`config.mk`:
```
export PLATFORM = asap7
export DESIGN_NAME = uart_hex_sender
export DESIGN_NICKNAME = d
export VERILOG_FILES = /design/src/rtl/uart_pkg.sv /design/src/rtl/hex_nibble_ascii.sv /design/src/rtl/uart_hex_sender.sv
export SDC_FILE = /design/constraint.sdc
export NUM_CORES = 1
export LEC_CHECK = 0
export ABC_AREA = 1
export ABC_CLOCK_PERIOD_IN_PS = 240
export BUFFER_PORTS_ARGS = -buffer_cell BUFx2_ASAP7_75t_R
export CAP_MARGIN = 20
export CORE_UTILIZATION = 46
export CORNER = BC
export DETAILED_ROUTE_END_ITERATION = 12
export PLACE_DENSITY_LB_ADDON = 0.08
export SYNTH_ARGS = -nofsm -noshare
export SYNTH_HDL_FRONTEND = slang
export SYNTH_SLANG_ARGS = --single-unit
```
`constraint.sdc`:
```
# times in ps, capacitances in fF
create_clock -name i_clk -period 240 [get_ports i_clk]
set_clock_uncertainty 20 [all_clocks]
set_input_delay 36 -clock i_clk [delete_from_list [all_inputs] [get_ports i_clk]]
set_output_delay 36 -clock i_clk [all_outputs]
set_load 0.5 [all_outputs]
```
`src/rtl/uart_pkg.sv`:
```
// Shared definitions for the hex line sender: FSM encoding and ASCII constants.
package uart_pkg;

   localparam logic [1:0] ST_IDLE  = 2'd0;
   localparam logic [1:0] ST_ISSUE = 2'd1;
   localparam logic [1:0] ST_ACK   = 2'd2;
   localparam logic [1:0] ST_DONE  = 2'd3;

   typedef enum logic [1:0] {
      IDLE  = ST_IDLE,
      ISSUE = ST_ISSUE,
      ACK   = ST_ACK,
      DONE  = ST_DONE
   } state_t;

   localparam logic [7:0] ASCII_0  = 8'h30;
   localparam logic [7:0] ASCII_A  = 8'h41;
   localparam logic [7:0] ASCII_CR = 8'h0D;
   localparam logic [7:0] ASCII_LF = 8'h0A;

endpackage

```
`src/rtl/hex_nibble_ascii.sv`:
```
// Combinational nibble to uppercase ASCII hex digit.
module hex_nibble_ascii
   import uart_pkg::*;
(
   input  logic [3:0] nibble,
   output logic [7:0] ascii
);

   always_comb begin
      if (nibble < 4'd10) ascii = ASCII_0 + {4'h0, nibble};
      else                ascii = ASCII_A + {4'h0, nibble} - 8'd10;
   end

endmodule

```
`src/rtl/uart_hex_sender.sv`:
```
// Sends the low NIBBLES hex digits of a latched word (MSB first, optional CR LF)
// to a byte UART, one load strobe per byte, pacing on the transmitter idle flag.
module uart_hex_sender
   import uart_pkg::*;
#(
   parameter int NIBBLES     = 8,
   parameter int APPEND_CRLF = 1
) (
   input  logic        i_clk,
   input  logic        i_rst_n,
   input  logic [31:0] i_value,
   input  logic        i_valid,
   output logic        o_busy,
   output logic        o_drop,
   output logic [7:0]  o_tx_data,
   output logic        o_tx_en,
   input  logic        i_txempty,
   output logic [1:0]  o_dbg_state
);

   localparam logic [3:0] NIB_CNT  = 4'(NIBBLES);
   localparam logic [3:0] LAST_IDX = 4'(NIBBLES - 1 + 2 * APPEND_CRLF);

   state_t      state_q, state_d;
   logic [3:0]  idx_q, idx_d;
   logic [31:0] word_q, word_d;
   logic [7:0]  data_q, data_d;
   logic        en_q, en_d;
   logic        drop_q, drop_d;

   logic [4:0]  shamt;
   logic [3:0]  nibble;
   logic [7:0]  hex_char;
   logic [7:0]  cur_char;

   // Shift amount is only meaningful while idx addresses a digit.
   always_comb begin
      shamt  = 5'((NIBBLES - 1 - int'(idx_q)) * 4);
      nibble = 4'(word_q >> shamt);
   end

   hex_nibble_ascii u_hex (
      .nibble (nibble),
      .ascii  (hex_char)
   );

   always_comb begin
      if (idx_q < NIB_CNT)       cur_char = hex_char;
      else if (idx_q == NIB_CNT) cur_char = ASCII_CR;
      else                       cur_char = ASCII_LF;
   end

   always_comb begin
      state_d = state_q;
      idx_d   = idx_q;
      word_d  = word_q;
      data_d  = data_q;
      en_d    = 1'b0;
      drop_d  = i_valid && (state_q != IDLE);
      case (state_q)
         IDLE: begin
            if (i_valid) begin
               word_d  = i_value;
               idx_d   = 4'd0;
               state_d = ISSUE;
            end
         end
         ISSUE: begin
            if (i_txempty) begin
               data_d  = cur_char;
               en_d    = 1'b1;
               state_d = ACK;
            end
         end
         // The idle flag is still high in the load cycle; wait for it to drop.
         ACK: begin
            if (!i_txempty) state_d = DONE;
         end
         DONE: begin
            if (i_txempty) begin
               if (idx_q == LAST_IDX) begin
                  state_d = IDLE;
               end else begin
                  idx_d   = idx_q + 4'd1;
                  state_d = ISSUE;
               end
            end
         end
         default: state_d = IDLE;
      endcase
   end

   always_ff @(posedge i_clk or negedge i_rst_n) begin
      if (!i_rst_n) begin
         state_q <= IDLE;
         idx_q   <= 4'd0;
         word_q  <= 32'd0;
         data_q  <= 8'h00;
         en_q    <= 1'b0;
         drop_q  <= 1'b0;
      end else begin
         state_q <= state_d;
         idx_q   <= idx_d;
         word_q  <= word_d;
         data_q  <= data_d;
         en_q    <= en_d;
         drop_q  <= drop_d;
      end
   end

   assign o_busy      = (state_q != IDLE);
   assign o_drop      = drop_q;
   assign o_tx_data   = data_q;
   assign o_tx_en     = en_q;
   assign o_dbg_state = state_q;

endmodule

```
=== Yosys cells after proc, flatten, opt, wreduce, memory -nomap -nowiden ===
Index checks and enable logic that the tools add are counted.

* Add/subtract/negate cells: 5
* Reduce and logical (&&, ||, !) cells: 8
* Eq/ne operators: 10
* Shifts and indexed selects: 1
* Magnitude comparators: 2
* Muxes and demuxes: 15

{| class="wikitable"
|+ Operators with widths
! operator !! count
|-
| right shift 32 x 5 -> 4 bit || 1
|-
| two-way mux 8 bit || 2
|-
| two-way mux 4 bit || 3
|-
| inequality test 2 bit (second input constant) || 5
|-
| adder 7 x 4 -> 8 bit (first input constant) || 1
|-
| equality test 4 bit (second input constant) || 2
|-
| < comparator 4 bit (second input constant) || 2
|-
| two-way mux 2 bit || 4
|-
| case mux 2 bit (4 select lines) || 1
|-
| case mux 4 bit (2 select lines) || 1
|-
| AND reduction 4 bit || 2
|-
| subtractor 8 x 4 -> 8 bit (second input constant) || 1
|-
| adder 6 x 4 -> 7 bit (first input constant) || 1
|-
| adder 4 x 1 -> 4 bit (second input constant) || 1
|-
| equality test 2 bit (second input constant) || 2
|-
| AND reduction 2 bit || 2
|-
| nonzero test 2 bit || 2
|-
| two-way mux 1 bit || 3
|-
| two-way mux 3 bit || 1
|-
| subtractor 3 bit (first input constant) || 1
|-
| equality test 2 x 1 -> 1 bit (second input constant) || 1
|-
| zero test 2 bit || 1
|-
| logical AND 1 bit || 1
|}

* Register bits after elaboration: 48
* Input port bits: 36
* Word-level logic and storage cells: 47
* Output and inout port bits: 13

=== Longest topological paths before layout ===
Gate-level depths: netlist of the first run.

* Depth after elaboration: 6
* Mapped depth: 12
* Depth with buffers taken out: 10

=== Modules after synthesis ===
From an unflattened synthesis of the first run, not the netlist that was laid out.

* Cells, all modules: 276
* Area, all modules: 40.532 sq um

{| class="wikitable"
|+ By module, submodules not included
! module !! cells each !! seq. area each (sq um) !! area an instance (sq um) !! times used
|-
| uart_hex_sender || 260 || 18.196 || 39.176 || 1
|-
| hex_nibble_ascii || 16 || 0.000 || 1.356 || 1
|}

=== Least setup slack after synthesis of the first run ===
OpenSTA, ideal clock, no wires.

* Path type: reg-to-reg
* From: register idx_q[0]
* To: register data_q[3] (netlist: o_tx_data[3])
* Stages on the path, launching flop included: 12
* Required time: 205.5 ps
* Buffers on the path: 2
* Setup time: 14.5 ps
* Period minus slack after synthesis: 203.6 ps
* Arrival time: 169.1 ps
* Path slack: 36.4 ps
* Cells stage by stage: DFFASRHQNx1 -> BUFx6f -> INVx8 -> BUFx12f -> NOR2x2 -> OAI21x1 -> AOI21x1 -> NOR2x2 -> NAND2x2 -> INVx2 -> AO21x2 -> AND2x4

* Word-level cells in the longest chain between the ends: 6
* Elaborated cells on any way between the ends: 9
* Classes of those cells: 4 x add/sub; 2 x order compare; 1 x shift; 2 x mux

{| class="wikitable"
|+ Ends and longest elaborated chain
! element !! line !! RTL
|-
| start, declared || uart_hex_sender.sv:25 || <nowiki>logic [3:0] idx_q, idx_d;</nowiki>
|-
| start signal, assigned || uart_hex_sender.sv:103 || <nowiki>idx_q <= idx_d;</nowiki>
|-
| subtractor 3 bit || uart_hex_sender.sv:38 || <nowiki>shamt = 5'((NIBBLES - 1 - int'(idx_q)) * 4);</nowiki>
|-
| right shift 32 x 5 -> 4 bit || uart_hex_sender.sv:39 || <nowiki>nibble = 4'(word_q >> shamt);</nowiki>
|-
| adder 7 x 4 -> 8 bit || hex_nibble_ascii.sv:11 || <nowiki>else ascii = ASCII_A + {4'h0, nibble} - 8'd10;</nowiki>
|-
| subtractor 8 x 4 -> 8 bit || hex_nibble_ascii.sv:11 ||
|-
| two-way mux 8 bit || hex_nibble_ascii.sv:10 || <nowiki>if (nibble < 4'd10) ascii = ASCII_0 + {4'h0, nibble};</nowiki>
|-
| two-way mux 8 bit (*) || uart_hex_sender.sv:48 || <nowiki>if (idx_q < NIB_CNT) cur_char = hex_char;</nowiki>
|-
| end signal, assigned || uart_hex_sender.sv:105 || <nowiki>data_q <= data_d;</nowiki>
|-
| end, declared || uart_hex_sender.sv:27 || <nowiki>logic [7:0] data_q, data_d;</nowiki>
|}

Mark *: on every way between the ends. The rest lies on a longest branch, timed or not.
A chain may end at the register's enable or synchronous reset.

=== Worst setup path in the final report of the first run ===
* From: register idx_q[0]
* To: register data_q[1] (netlist: o_tx_data[1])

Same word-level chain as after synthesis.

==> results of run 1 <==
-- through the flow --
step	worst slack (ps)	instances	util, %
floorplan	36.4	313	-
CTS	14.7	481	61.1
detailed placement	20.8	415	55.0
finish	15.6	481	61.1
global route	6.39	481	61.1
global placement	22.7	415	55.0
-- logic make-up (layout without fill, tap and decap cells) --
kind of cell | Yosys count | count (layout) | synth area share [%]
buffers and inverters | 48 | 150 | 8.86
AO/OA/AOI/OAI | 78 | 78 | 22.1
AND/OR/NAND/NOR | 93 | 93 | 22.8
flip-flops | 46 | 46 | 45.5
XOR/XNOR | 1 | 1 | 0.456
other | 2 | 47 | 0.228
-- path summary, 6_finish.rpt --
kind | start | end | slack [ps] | cells after the start
worst max-delay path | idx_q[0]$_DFFE_PN0P_ | o_tx_data[1]$_DFFE_PN0P_ | 16 | 10
worst min-delay path | i_rst_n | word_q[7]$_DFFE_PN0P_ | -11 | 1
worst max register to register | idx_q[0]$_DFFE_PN0P_ | o_tx_data[1]$_DFFE_PN0P_ | 16 | 10
worst min register to register | o_tx_data[2]$_DFFE_PN0P_ | o_tx_data[2]$_DFFE_PN0P_ | 21 | 1
max in group asynchronous | i_rst_n | idx_q[1]$_DFFE_PN0P_ | 158 | 1
min in group i_clk | i_txempty | o_dbg_state[1]$_DFFE_PN0P_ | 5 | 4
-- worst register-to-register path, stage by stage, from the launching register on --
cell         delay, ps
DFFASRHQNx1         46
BUFx6f              27
INVx8               19
NOR2x1              16
OAI21x1              9
AOI21x1             13
NOR2x2              13
NAND2x2             14
INVx2                8
AO21x2              20
OAI21x1              9
-- area by class of cell --
| type | instances | area [sq um] | share of cell area [%] |
|---|---|---|---|
| Sequential cell | 46 | 17.4 | 35.3 |
| Inverter | 31 | 1.53 | 3.10 |
| Tie cell | 47 | 2.06 | 4.16 |
| Timing Repair Buffer | 113 | 8.44 | 17.1 |
| Clock buffer | 6 | 0.539 | 1.09 |
| Multi-Input combinational cell | 172 | 17.5 | 35.4 |
| Tap cell | 66 | 1.92 | 3.90 |
-- cell usage in the layout (no fill, tap or decap) --
cell type | Yosys | final
BUFx2 | 10 | 112
DFFASRHQNx1 | 46 | 46
TIEHIx1 | 1 | 46
NAND2x1 | 41 | 40
OA21x2 | 27 | 27
INVx1 | 26 | 26
NOR2x1 | 23 | 23
AOI21x1 | 19 | 19
OAI21x1 | 17 | 17
AND3x1 | 12 | 12
AO21x1 | 10 | 10
NOR2x2 | 5 | 5
NAND2x2 | 3 | 4
BUFx3 | 1 | 4
INVx2 | 3 | 3
AND2x2 | 3 | 3
OR2x2 | 3 | 3
AOI22x1 | 2 | 2
BUFx6f | 2 | 2
INVx8 | 1 | 1
INVx3 | 1 | 1
XOR2x1 | 1 | 1
AO21x2 | 1 | 1
NAND3x1 | 1 | 1
OAI22x1 | 1 | 1
OR4x1 | 1 | 1
AO32x1 | 1 | 1
AND2x4 | 1 | 1
TIELOx1 | 1 | 1
BUFx8 | 0 | 1
-- power groups by stage --
stage               logic (mW)  clock network [mW]  registers (mW)
floorplan                0.869                   0           0.577
global placement         0.920                   0           0.598
detailed placement       0.927                   0           0.596
CTS                      0.949               0.135           0.587
global route             0.996               0.140           0.595
finish                   0.942               0.132           0.586
-- flip-flops by register name, summed over array words and instances (netlist names) --
name,count
idx_q,4
o_tx_en,1
word_q,32
o_drop,1
o_tx_data,6
o_dbg_state,2
-- repair_timing --
action                     in CTS  in global routing
resized for setup               0                  0
hold buffers                   60                  0
hold endpoints to repair       36                  0
setup endpoints to repair       0                  0
-- layer usage --
layer  part of all wire, %  vias up  wire (microns)  global-route usage (%)
M3                      47      100             305                    13.2
M1                       -     1097               -                       -
M4                     8.7       28              56                    2.74
M2                      40     1451             256                    16.4
M5                     3.9        0              25                    2.20
M6                       0        0               0                       0
M7                       0        -               0                       0
==> impl_metrics.ini, run 1 <==
[routing]
routed_wl_microns = 644
firstDrtPassIters = 3
drc = 0
ant_nets = 0
viasPerCell = 5.56
post_drt_wl_per_cell_microns = 1.34
via_count = 2676
drtIter0Drc = 72

[logic_synthesis]
synth_cells = 268
yosys.area.top_type = DFFASRHQNx1
synth.distinct_cells = 32
syn_area_sq_um = 38.3
yosys_warnings = 1
avgSynthCellArea_sq_um = 0.143
ys_top_cells_by_area = DFFASRHQNx1 (45%), NAND2x1 (9.4%), OA21x2 (7.2%), AOI21x1 (5.8%), NOR2x1 (5.2%)
synth_ff_type = DFFASRHQNx1
synth_most_common_cell = DFFASRHQNx1
synth-seq-area-share_pct = 45.5
synthTopCellsByCount = DFFASRHQNx1 (46), NAND2x1 (41), OA21x2 (27)
ys_ff_latch = 46
ys_async_sr_fraction_pct = 100
yosysTopAreaCellShare_pct = 45.5

[sta]
slew_headroom_pct = 42.0
hold_viol = 11
rsz0062_at_grt = no
setup_viol = 0
tns_ps = 0
whs_ps = -10.6
worst-slew-pin-transition_ps = 185
fmax_mhz = 4460
drv_slew = 0
fin_crit_sh_pct = 93.5
finalCriticalPeriod_ps = 224

[grt]
grt_max_degree = 47
grt_pass1_wl_mm = 1.15
grt_pass1_vias = 2671
grt_overflow = 0
grt_usage_pct = 7.03

[die]
core_area_sq_um = 80.8
dieArea_sq_um = 124
fp.dieW_microns = 11.1
ioPinCount = 49
die_y_microns = 11.1
initial_core_util_pct = 47.4
num_rows = 33

[clocking]
numClockSinks = 46
root_buffer = BUFx2
cts_setup_buffers = 0
cts_made_buffers = 5
clk_pin_slew_ps = 28
clk_latency_ps = 40
htree_levels = 2
cts_tree = built
cts_buffer_depth = 2

[power_and_ir_drop]
seqPwrFrac_pct = 35.3
p_sw_mw = 0.719
ir_worst_vdd_v = 0.00744
combPwrFrac_pct = 56.7
internal_power_mw = 0.942
leakagePower_nw = 24.0
power-per-cell-area_nw_per_um2 = 33600
power_frac_clock_pct = 7.9
p_total_mw = 1.66
swShare_pct = 43.3

[setup_path]
crit_path_end_kind = register
path_delay_family = compound AO/OA/AOI/OAI gates
cpMostUsedCell = OAI21x1
critical_path.max_fanout = 25
critPathLaunchType = register
cp_cell_sequence = BUFx6f > INVx8 > NOR2x1 > OAI21x1 > AOI21x1 > NOR2x2 > NAND2x2 > INVx2 > AO21x2 > OAI21x1
crit_path_top_delay_cell = DFFASRHQNx1
path_buf_inv = 3
worstPathArrival_ps = 231
slowest_delay_ps = 46
required_ps = 247
criticalPathCategory = register to register

[final_layout]
fillers = 479
area_growth_syn_to_layout_pct = 28.9
diodes = 0
design_area_sq_um = 49.4
drive_above_1_share_pct = 40.5
nets = 452

[placement]
port_buffers = 47
hpwl_microns = 477
gp_congestion = 0.542
placed_cell_area_sq_um = 44.5

[status]
outcome = finished with violations
violations = hold timing

[hold_path]
hp-class = input pin to asynchronous set/reset pin

[job]
drv_cap = 0
Note: power is estimated with default switching activity, not from simulation.
==> inputs of run 2 (changes only) <==
ABC_AREA = 0   (was 1)
==> run 2 against run 1 <==
Effect of this change: the flow still finishes with violations (hold timing); cell area fell by 0.89%; first-iteration DRC count shrank 8.3%; sequential power increased by 3.6%; maximum frequency fell by 4.3%; total power shrank 0.98%; via count increased by 1.4%; flip-flop and latch count unchanged; critical path type unchanged; largest power group unchanged.
==> impl_metrics.ini, run 2 <==
[logic_synthesis]
ys_top_cells_by_area = DFFASRHQNx1 (48%), AO21x1 (9.7%), NOR2x1 (9.0%), NAND2x1 (6.3%), AND2x2 (3.6%)
yosys_warnings = 1
yosysTopAreaCellShare_pct = 48.3
ys_ff_latch = 46
synth_most_common_cell = DFFASRHQNx1
synthTopCellsByCount = DFFASRHQNx1 (46), AO21x1 (40), NOR2x1 (37)
synth.distinct_cells = 37
synth_ff_type = DFFASRHQNx1
yosys.area.top_type = DFFASRHQNx1
syn_area_sq_um = 36.1
ys_async_sr_fraction_pct = 100
synth_cells = 246
synth-seq-area-share_pct = 48.3
avgSynthCellArea_sq_um = 0.147

[status]
violations = hold timing
outcome = finished with violations

[sta]
fmax_mhz = 4260
rsz0062_at_grt = no
fin_crit_sh_pct = 97.7
setup_viol = 0
worst-slew-pin-transition_ps = 145
drv_slew = 0
tns_ps = 0
hold_viol = 6
finalCriticalPeriod_ps = 235
whs_ps = -1.28
slew_headroom_pct = 54.6

[setup_path]
critical_path.max_fanout = 6
crit_path_top_delay_cell = DFFASRHQNx1
criticalPathCategory = register to register
worstPathArrival_ps = 253
path_delay_family = compound AO/OA/AOI/OAI gates
required_ps = 258
cp_cell_sequence = BUFx3 > NAND2x1 > AO33x2 > AO221x2 > OA211x2 > OR3x2
slowest_delay_ps = 67
critPathLaunchType = register
crit_path_end_kind = register
path_buf_inv = 1

[die]
dieArea_sq_um = 118
core_area_sq_um = 76.0
num_rows = 32
die_y_microns = 10.9
fp.dieW_microns = 10.9
initial_core_util_pct = 47.5
ioPinCount = 49

[placement]
dp_cells = 394
hpwl_microns = 473
gp_congestion = 0.542
port_buffers = 47

[routing]
post_drt_wl_per_cell_microns = 1.42
firstDrtPassIters = 4
drtIter0Drc = 66
routed_wl_microns = 676
ant_nets = 0
viasPerCell = 5.71
drc = 0
via_count = 2714

[final_layout]
nets = 446
largest_register_ffs = 32
top_register = word_q
final_core_util_pct = 64.4
fin_cells = 475
diodes = 0
drive_above_1_share_pct = 42.8
area_growth_syn_to_layout_pct = 35.6
fillers = 437
final_cell_mix = BUFx2 (118), DFFASRHQNx1 (46), TIEHIx1 (46), AO21x1 (40), NOR2x1 (37)
final_common_cell = BUFx2

[power_and_ir_drop]
swShare_pct = 38.3
internal_power_mw = 1.01
leakagePower_nw = 23.8
p_sw_mw = 0.630
ir_worst_vdd_v = 0.00742
power-per-cell-area_nw_per_um2 = 33600
seqPwrFrac_pct = 36.9
combPwrFrac_pct = 52.6
power_frac_clock_pct = 10.6

[grt]
grt_overflow = 0
grt_pass1_wl_mm = 1.13
grt_pass1_vias = 2584
grt_max_degree = 47
grt_usage_pct = 7.17

[clocking]
clk_pin_slew_ps = 31
clk_latency_ps = 42
htree_levels = 2
root_buffer = BUFx2
cts_tree = built
cts_made_buffers = 5
numClockSinks = 46
cts_buffer_depth = 2

[hold_path]
hp-class = input pin to asynchronous set/reset pin

[job]
drv_cap = 0
## run 2: cells by family (layout without fill, tap and decap cells)
kind of cell    after synthesis  after routing  share of synthesized area (%)
other cells                   2             47                          0.242
simple gates                 94             94                           23.3
xor+xnor                      1              1                          0.444
flops                        46             46                           48.3
compound gates               69             69                           20.8
buf+inv                      34            154                           6.94
## run 2: per-stage QoR
step                worst slack (ps)  area [sq um]  power [mW]
floorplan                       17.2          38.1        1.31
finish                          5.40          49.0        1.64
detailed placement              6.21          42.7        1.42
CTS                             1.37          48.3        1.61
global placement                7.86          42.7        1.41
global route                   0.422          49.0        1.71
## run 2: path summary, 6_finish.rpt
kind                       cells after the start                     start                  endpoint  slack [ps]
setup / recovery                               6      idx_q[0]$_DFFE_PN0P_  o_tx_data[1]$_DFFE_PN0P_           5
hold / removal                                 1                   i_rst_n    word_q[15]$_DFFE_PN0P_          -1
hold reg to reg                                1  o_tx_data[6]$_DFFE_PN0P_  o_tx_data[6]$_DFFE_PN0P_          19
setup reg to reg                               6      idx_q[0]$_DFFE_PN0P_  o_tx_data[1]$_DFFE_PN0P_           5
min in group i_clk                             5               i_value[15]    word_q[15]$_DFFE_PN0P_           5
max in group asynchronous                      1                   i_rst_n  o_tx_data[0]$_DFFE_PN0P_         171
## run 2: area by class of cell
cell class | count | area [sq um] | share of cell area (%)
well taps | 64 | 1.87 | 3.81
tie cells | 47 | 2.06 | 4.20
repair buffers | 129 | 9.75 | 19.9
multi-input cells | 164 | 16.1 | 32.9
clock inverters | 1 | 0.0875 | 0.179
flip-flops and latches | 46 | 17.4 | 35.6
clock buffers | 7 | 0.773 | 1.58
inverters | 17 | 0.889 | 1.82
## run 2: timing repair
action	in CTS	in global routing
hold endpoints to repair	35	0
setup endpoints to repair	0	2
setup buffers	0	6
hold buffers	66	0
gates resized for setup	0	2
## run 2: per-layer routing
layer | global-route usage [%] | up-vias | wire length, microns
M7 | 0 | - | 0
M6 | 0 | 0 | 0
M5 | 2.67 | 0 | 31
M4 | 2.34 | 28 | 44
M3 | 14.4 | 114 | 335
M2 | 15.7 | 1471 | 264
M1 | - | 1101 | -
## run 2: power by group through the flow
stage                     clock (mW)  combinational, mW  sequential [mW]
after floorplan                    0              0.727            0.587
after global placement             0              0.795            0.618
after detailed placement           0              0.799            0.616
after CTS                      0.176              0.824            0.608
after global routing           0.182              0.907            0.618
final                          0.173              0.864            0.607
## run 2: worst register-to-register path, delay by kind of cell, from the launching register on
family                 cells  stage delay [ps]
AO/OA/AOI/OAI              3               89
flip-flops                 1               67
buffers and inverters      1               27
AND/OR/NAND/NOR            2               30
==> inputs of run 3 (changes only) <==
CORE_ASPECT_RATIO = 0.8   (was default)
==> run 3 against run 2 <==
Effect of this change: the run still ends with hold timing unresolved; hold slack got worse by 2.2 ps; highest routed layer unchanged; maximum frequency increased by 0.50%; combinational power decreased by 2.7%; first-iteration DRC count increased by 14%; worst setup slack improved by 1.2 ps; critical endpoint is now o_tx_data[0]$_DFFE_PN0P_; die area increased by 0.19%; critical path type unchanged; non-clock buffer count decreased by 5; routed wire length increased by 3.4%.
==> impl_metrics.ini, run 3 (synthesis gave the netlist of run 2 again) <==
[die]
fp.dieW_microns = 11.9
die_y_microns = 9.93
core_area_sq_um = 77.0
num_rows = 29
dieArea_sq_um = 118
initial_core_util_pct = 46.9
ioPinCount = 49

[final_layout]
final_common_cell = BUFx2
final_core_util_pct = 63.0
design_area_sq_um = 48.5
top_register = word_q
final_cell_mix = BUFx2 (118), DFFASRHQNx1 (46), TIEHIx1 (46), AO21x1 (40), NOR2x1 (37)
largest_register_ffs = 32
diodes = 0
area_growth_syn_to_layout_pct = 34.3
drive_above_1_share_pct = 42.1
nets = 441
fin_cells = 464

[setup_path]
critical_path.max_fanout = 6
required_ps = 248
worstPathArrival_ps = 241
regToRegSetupSlack_ps = 7
criticalPathCategory = register to register
timing.rr.start = idx_q[2]$_DFFE_PN0P_
path_delay_family = compound AO/OA/AOI/OAI gates
worstRegToRegCells = 6
crit_path_top_delay_cell = DFFASRHQNx1
crit_path_end_kind = register
critPathLaunchType = register
cp_cell_sequence = INVx5 > AND2x4 > AO33x2 > AO221x2 > OAI21x1 > AO211x2
path_buf_inv = 1
slowest_delay_ps = 68
timing.rr.end = o_tx_data[0]$_DFFE_PN0P_

[placement]
hpwl_microns = 484
gp_congestion = 0.537
dp_cells = 388
dp_slack_ps = 10.1
port_buffers = 47
placed_cell_area_sq_um = 42.6

[grt]
grt_max_degree = 47
grt_usage_pct = 7.57
grt_pass1_wl_mm = 1.14
grt_pass1_vias = 2525
grt_overflow = 0

[clocking]
numClockSinks = 46
clk_pin_slew_ps = 31
clk_latency_ps = 42
root_buffer = BUFx2
cts_buffer_depth = 2
htree_levels = 2
cts_tree = built
cts_made_buffers = 5

[routing]
drc = 0
firstDrtPassIters = 3
via_count = 2705
viasPerCell = 5.83
m3_length_microns = 316
ant_nets = 0
drtIter0Drc = 75
routed_wl_microns = 699
wl_m2_microns = 297
wl_m4_microns = 58
post_drt_wl_per_cell_microns = 1.51

[power_and_ir_drop]
combPwrFrac_pct = 51.6
ir_worst_vdd_v = 0.00873
power-per-cell-area_nw_per_um2 = 33600
p_sw_mw = 0.628
leakagePower_nw = 23.7
power_frac_clock_pct = 11.1
internal_power_mw = 1.00
seqPwrFrac_pct = 37.2
swShare_pct = 38.5
p_total_mw = 1.63

[sta]
slew_headroom_pct = 52.3
fmax_mhz = 4280
worst_slack_ps = 6.57
hold_viol = 7
whs_ps = -3.46
rsz0062_at_grt = no
fin_crit_sh_pct = 97.3
worst-slew-pin-transition_ps = 153
tns_ps = 0
finalCriticalPeriod_ps = 233
setup_viol = 0
drv_slew = 0

[job]
drv_cap = 0

[status]
outcome = finished with violations
violations = hold timing

[hold_path]
hp-class = input pin to asynchronous set/reset pin
[run 3: cell types whose count changed in the layout (fill, tap and decap cells not counted), sizes merged]
cell | before | now
BUF | 136 | 131
[run 3: layer usage]
metal  part of all wire [%]  track usage (%)  up-vias
M7                        0                0        -
M6                        0                0        0
M5                      3.9             2.56        0
M4                      8.3             2.81       27
M3                       45             13.6      121
M2                       42             18.5     1466
M1                        -                -     1091
[run 3: cell type report]
cell class / instances / area (sq um)
fill: 431 / 28.5
sequential: 46 / 17.4
multi-input combinational: 164 / 16.1
timing repair buffer: 124 / 9.43
tie: 47 / 2.06
tap: 58 / 1.69
inverter: 17 / 0.875
clock buffer: 7 / 0.831
clock inverter: 1 / 0.0729
[run 3: power groups by stage]
stage | clock network [mW] | logic, mW | registers, mW
after global placement | 0 | 0.802 | 0.617
after floorplan | 0 | 0.727 | 0.587
final | 0.182 | 0.841 | 0.607
after CTS | 0.185 | 0.832 | 0.609
after global routing | 0.192 | 0.884 | 0.615
after detailed placement | 0 | 0.805 | 0.617
[run 3: what timing repair did]
item	4_1_cts	5_1_grt
resized for setup	0	0
setup buffers	0	2
hold endpoints to repair	35	0
hold buffers	66	0
endpoints found under the setup margin	0	1
[run 3: worst max path at each step]
stage	from	endpoint	slack [ps]	cells after the start
after floorplan	idx_q[1]$_DFFE_PN0P_	o_tx_data[0]$_DFFE_PN0P_	17	7
after global placement	idx_q[1]$_DFFE_PN0P_	o_tx_data[0]$_DFFE_PN0P_	14	6
after detailed placement	idx_q[1]$_DFFE_PN0P_	o_tx_data[0]$_DFFE_PN0P_	10	6
after CTS	idx_q[1]$_DFFE_PN0P_	o_tx_data[0]$_DFFE_PN0P_	4	6
after global routing	idx_q[0]$_DFFE_PN0P_	o_tx_data[0]$_DFFE_PN0P_	2	7
final	idx_q[2]$_DFFE_PN0P_	o_tx_data[0]$_DFFE_PN0P_	7	6
[run 3: worst register-to-register path: stages (launching register included)]
cell         delay (ps)
DFFASRHQNx1          68
INVx5                10
AND2x4               15
AO33x2               31
AO221x2              32
OAI21x1              19
AO211x2              25
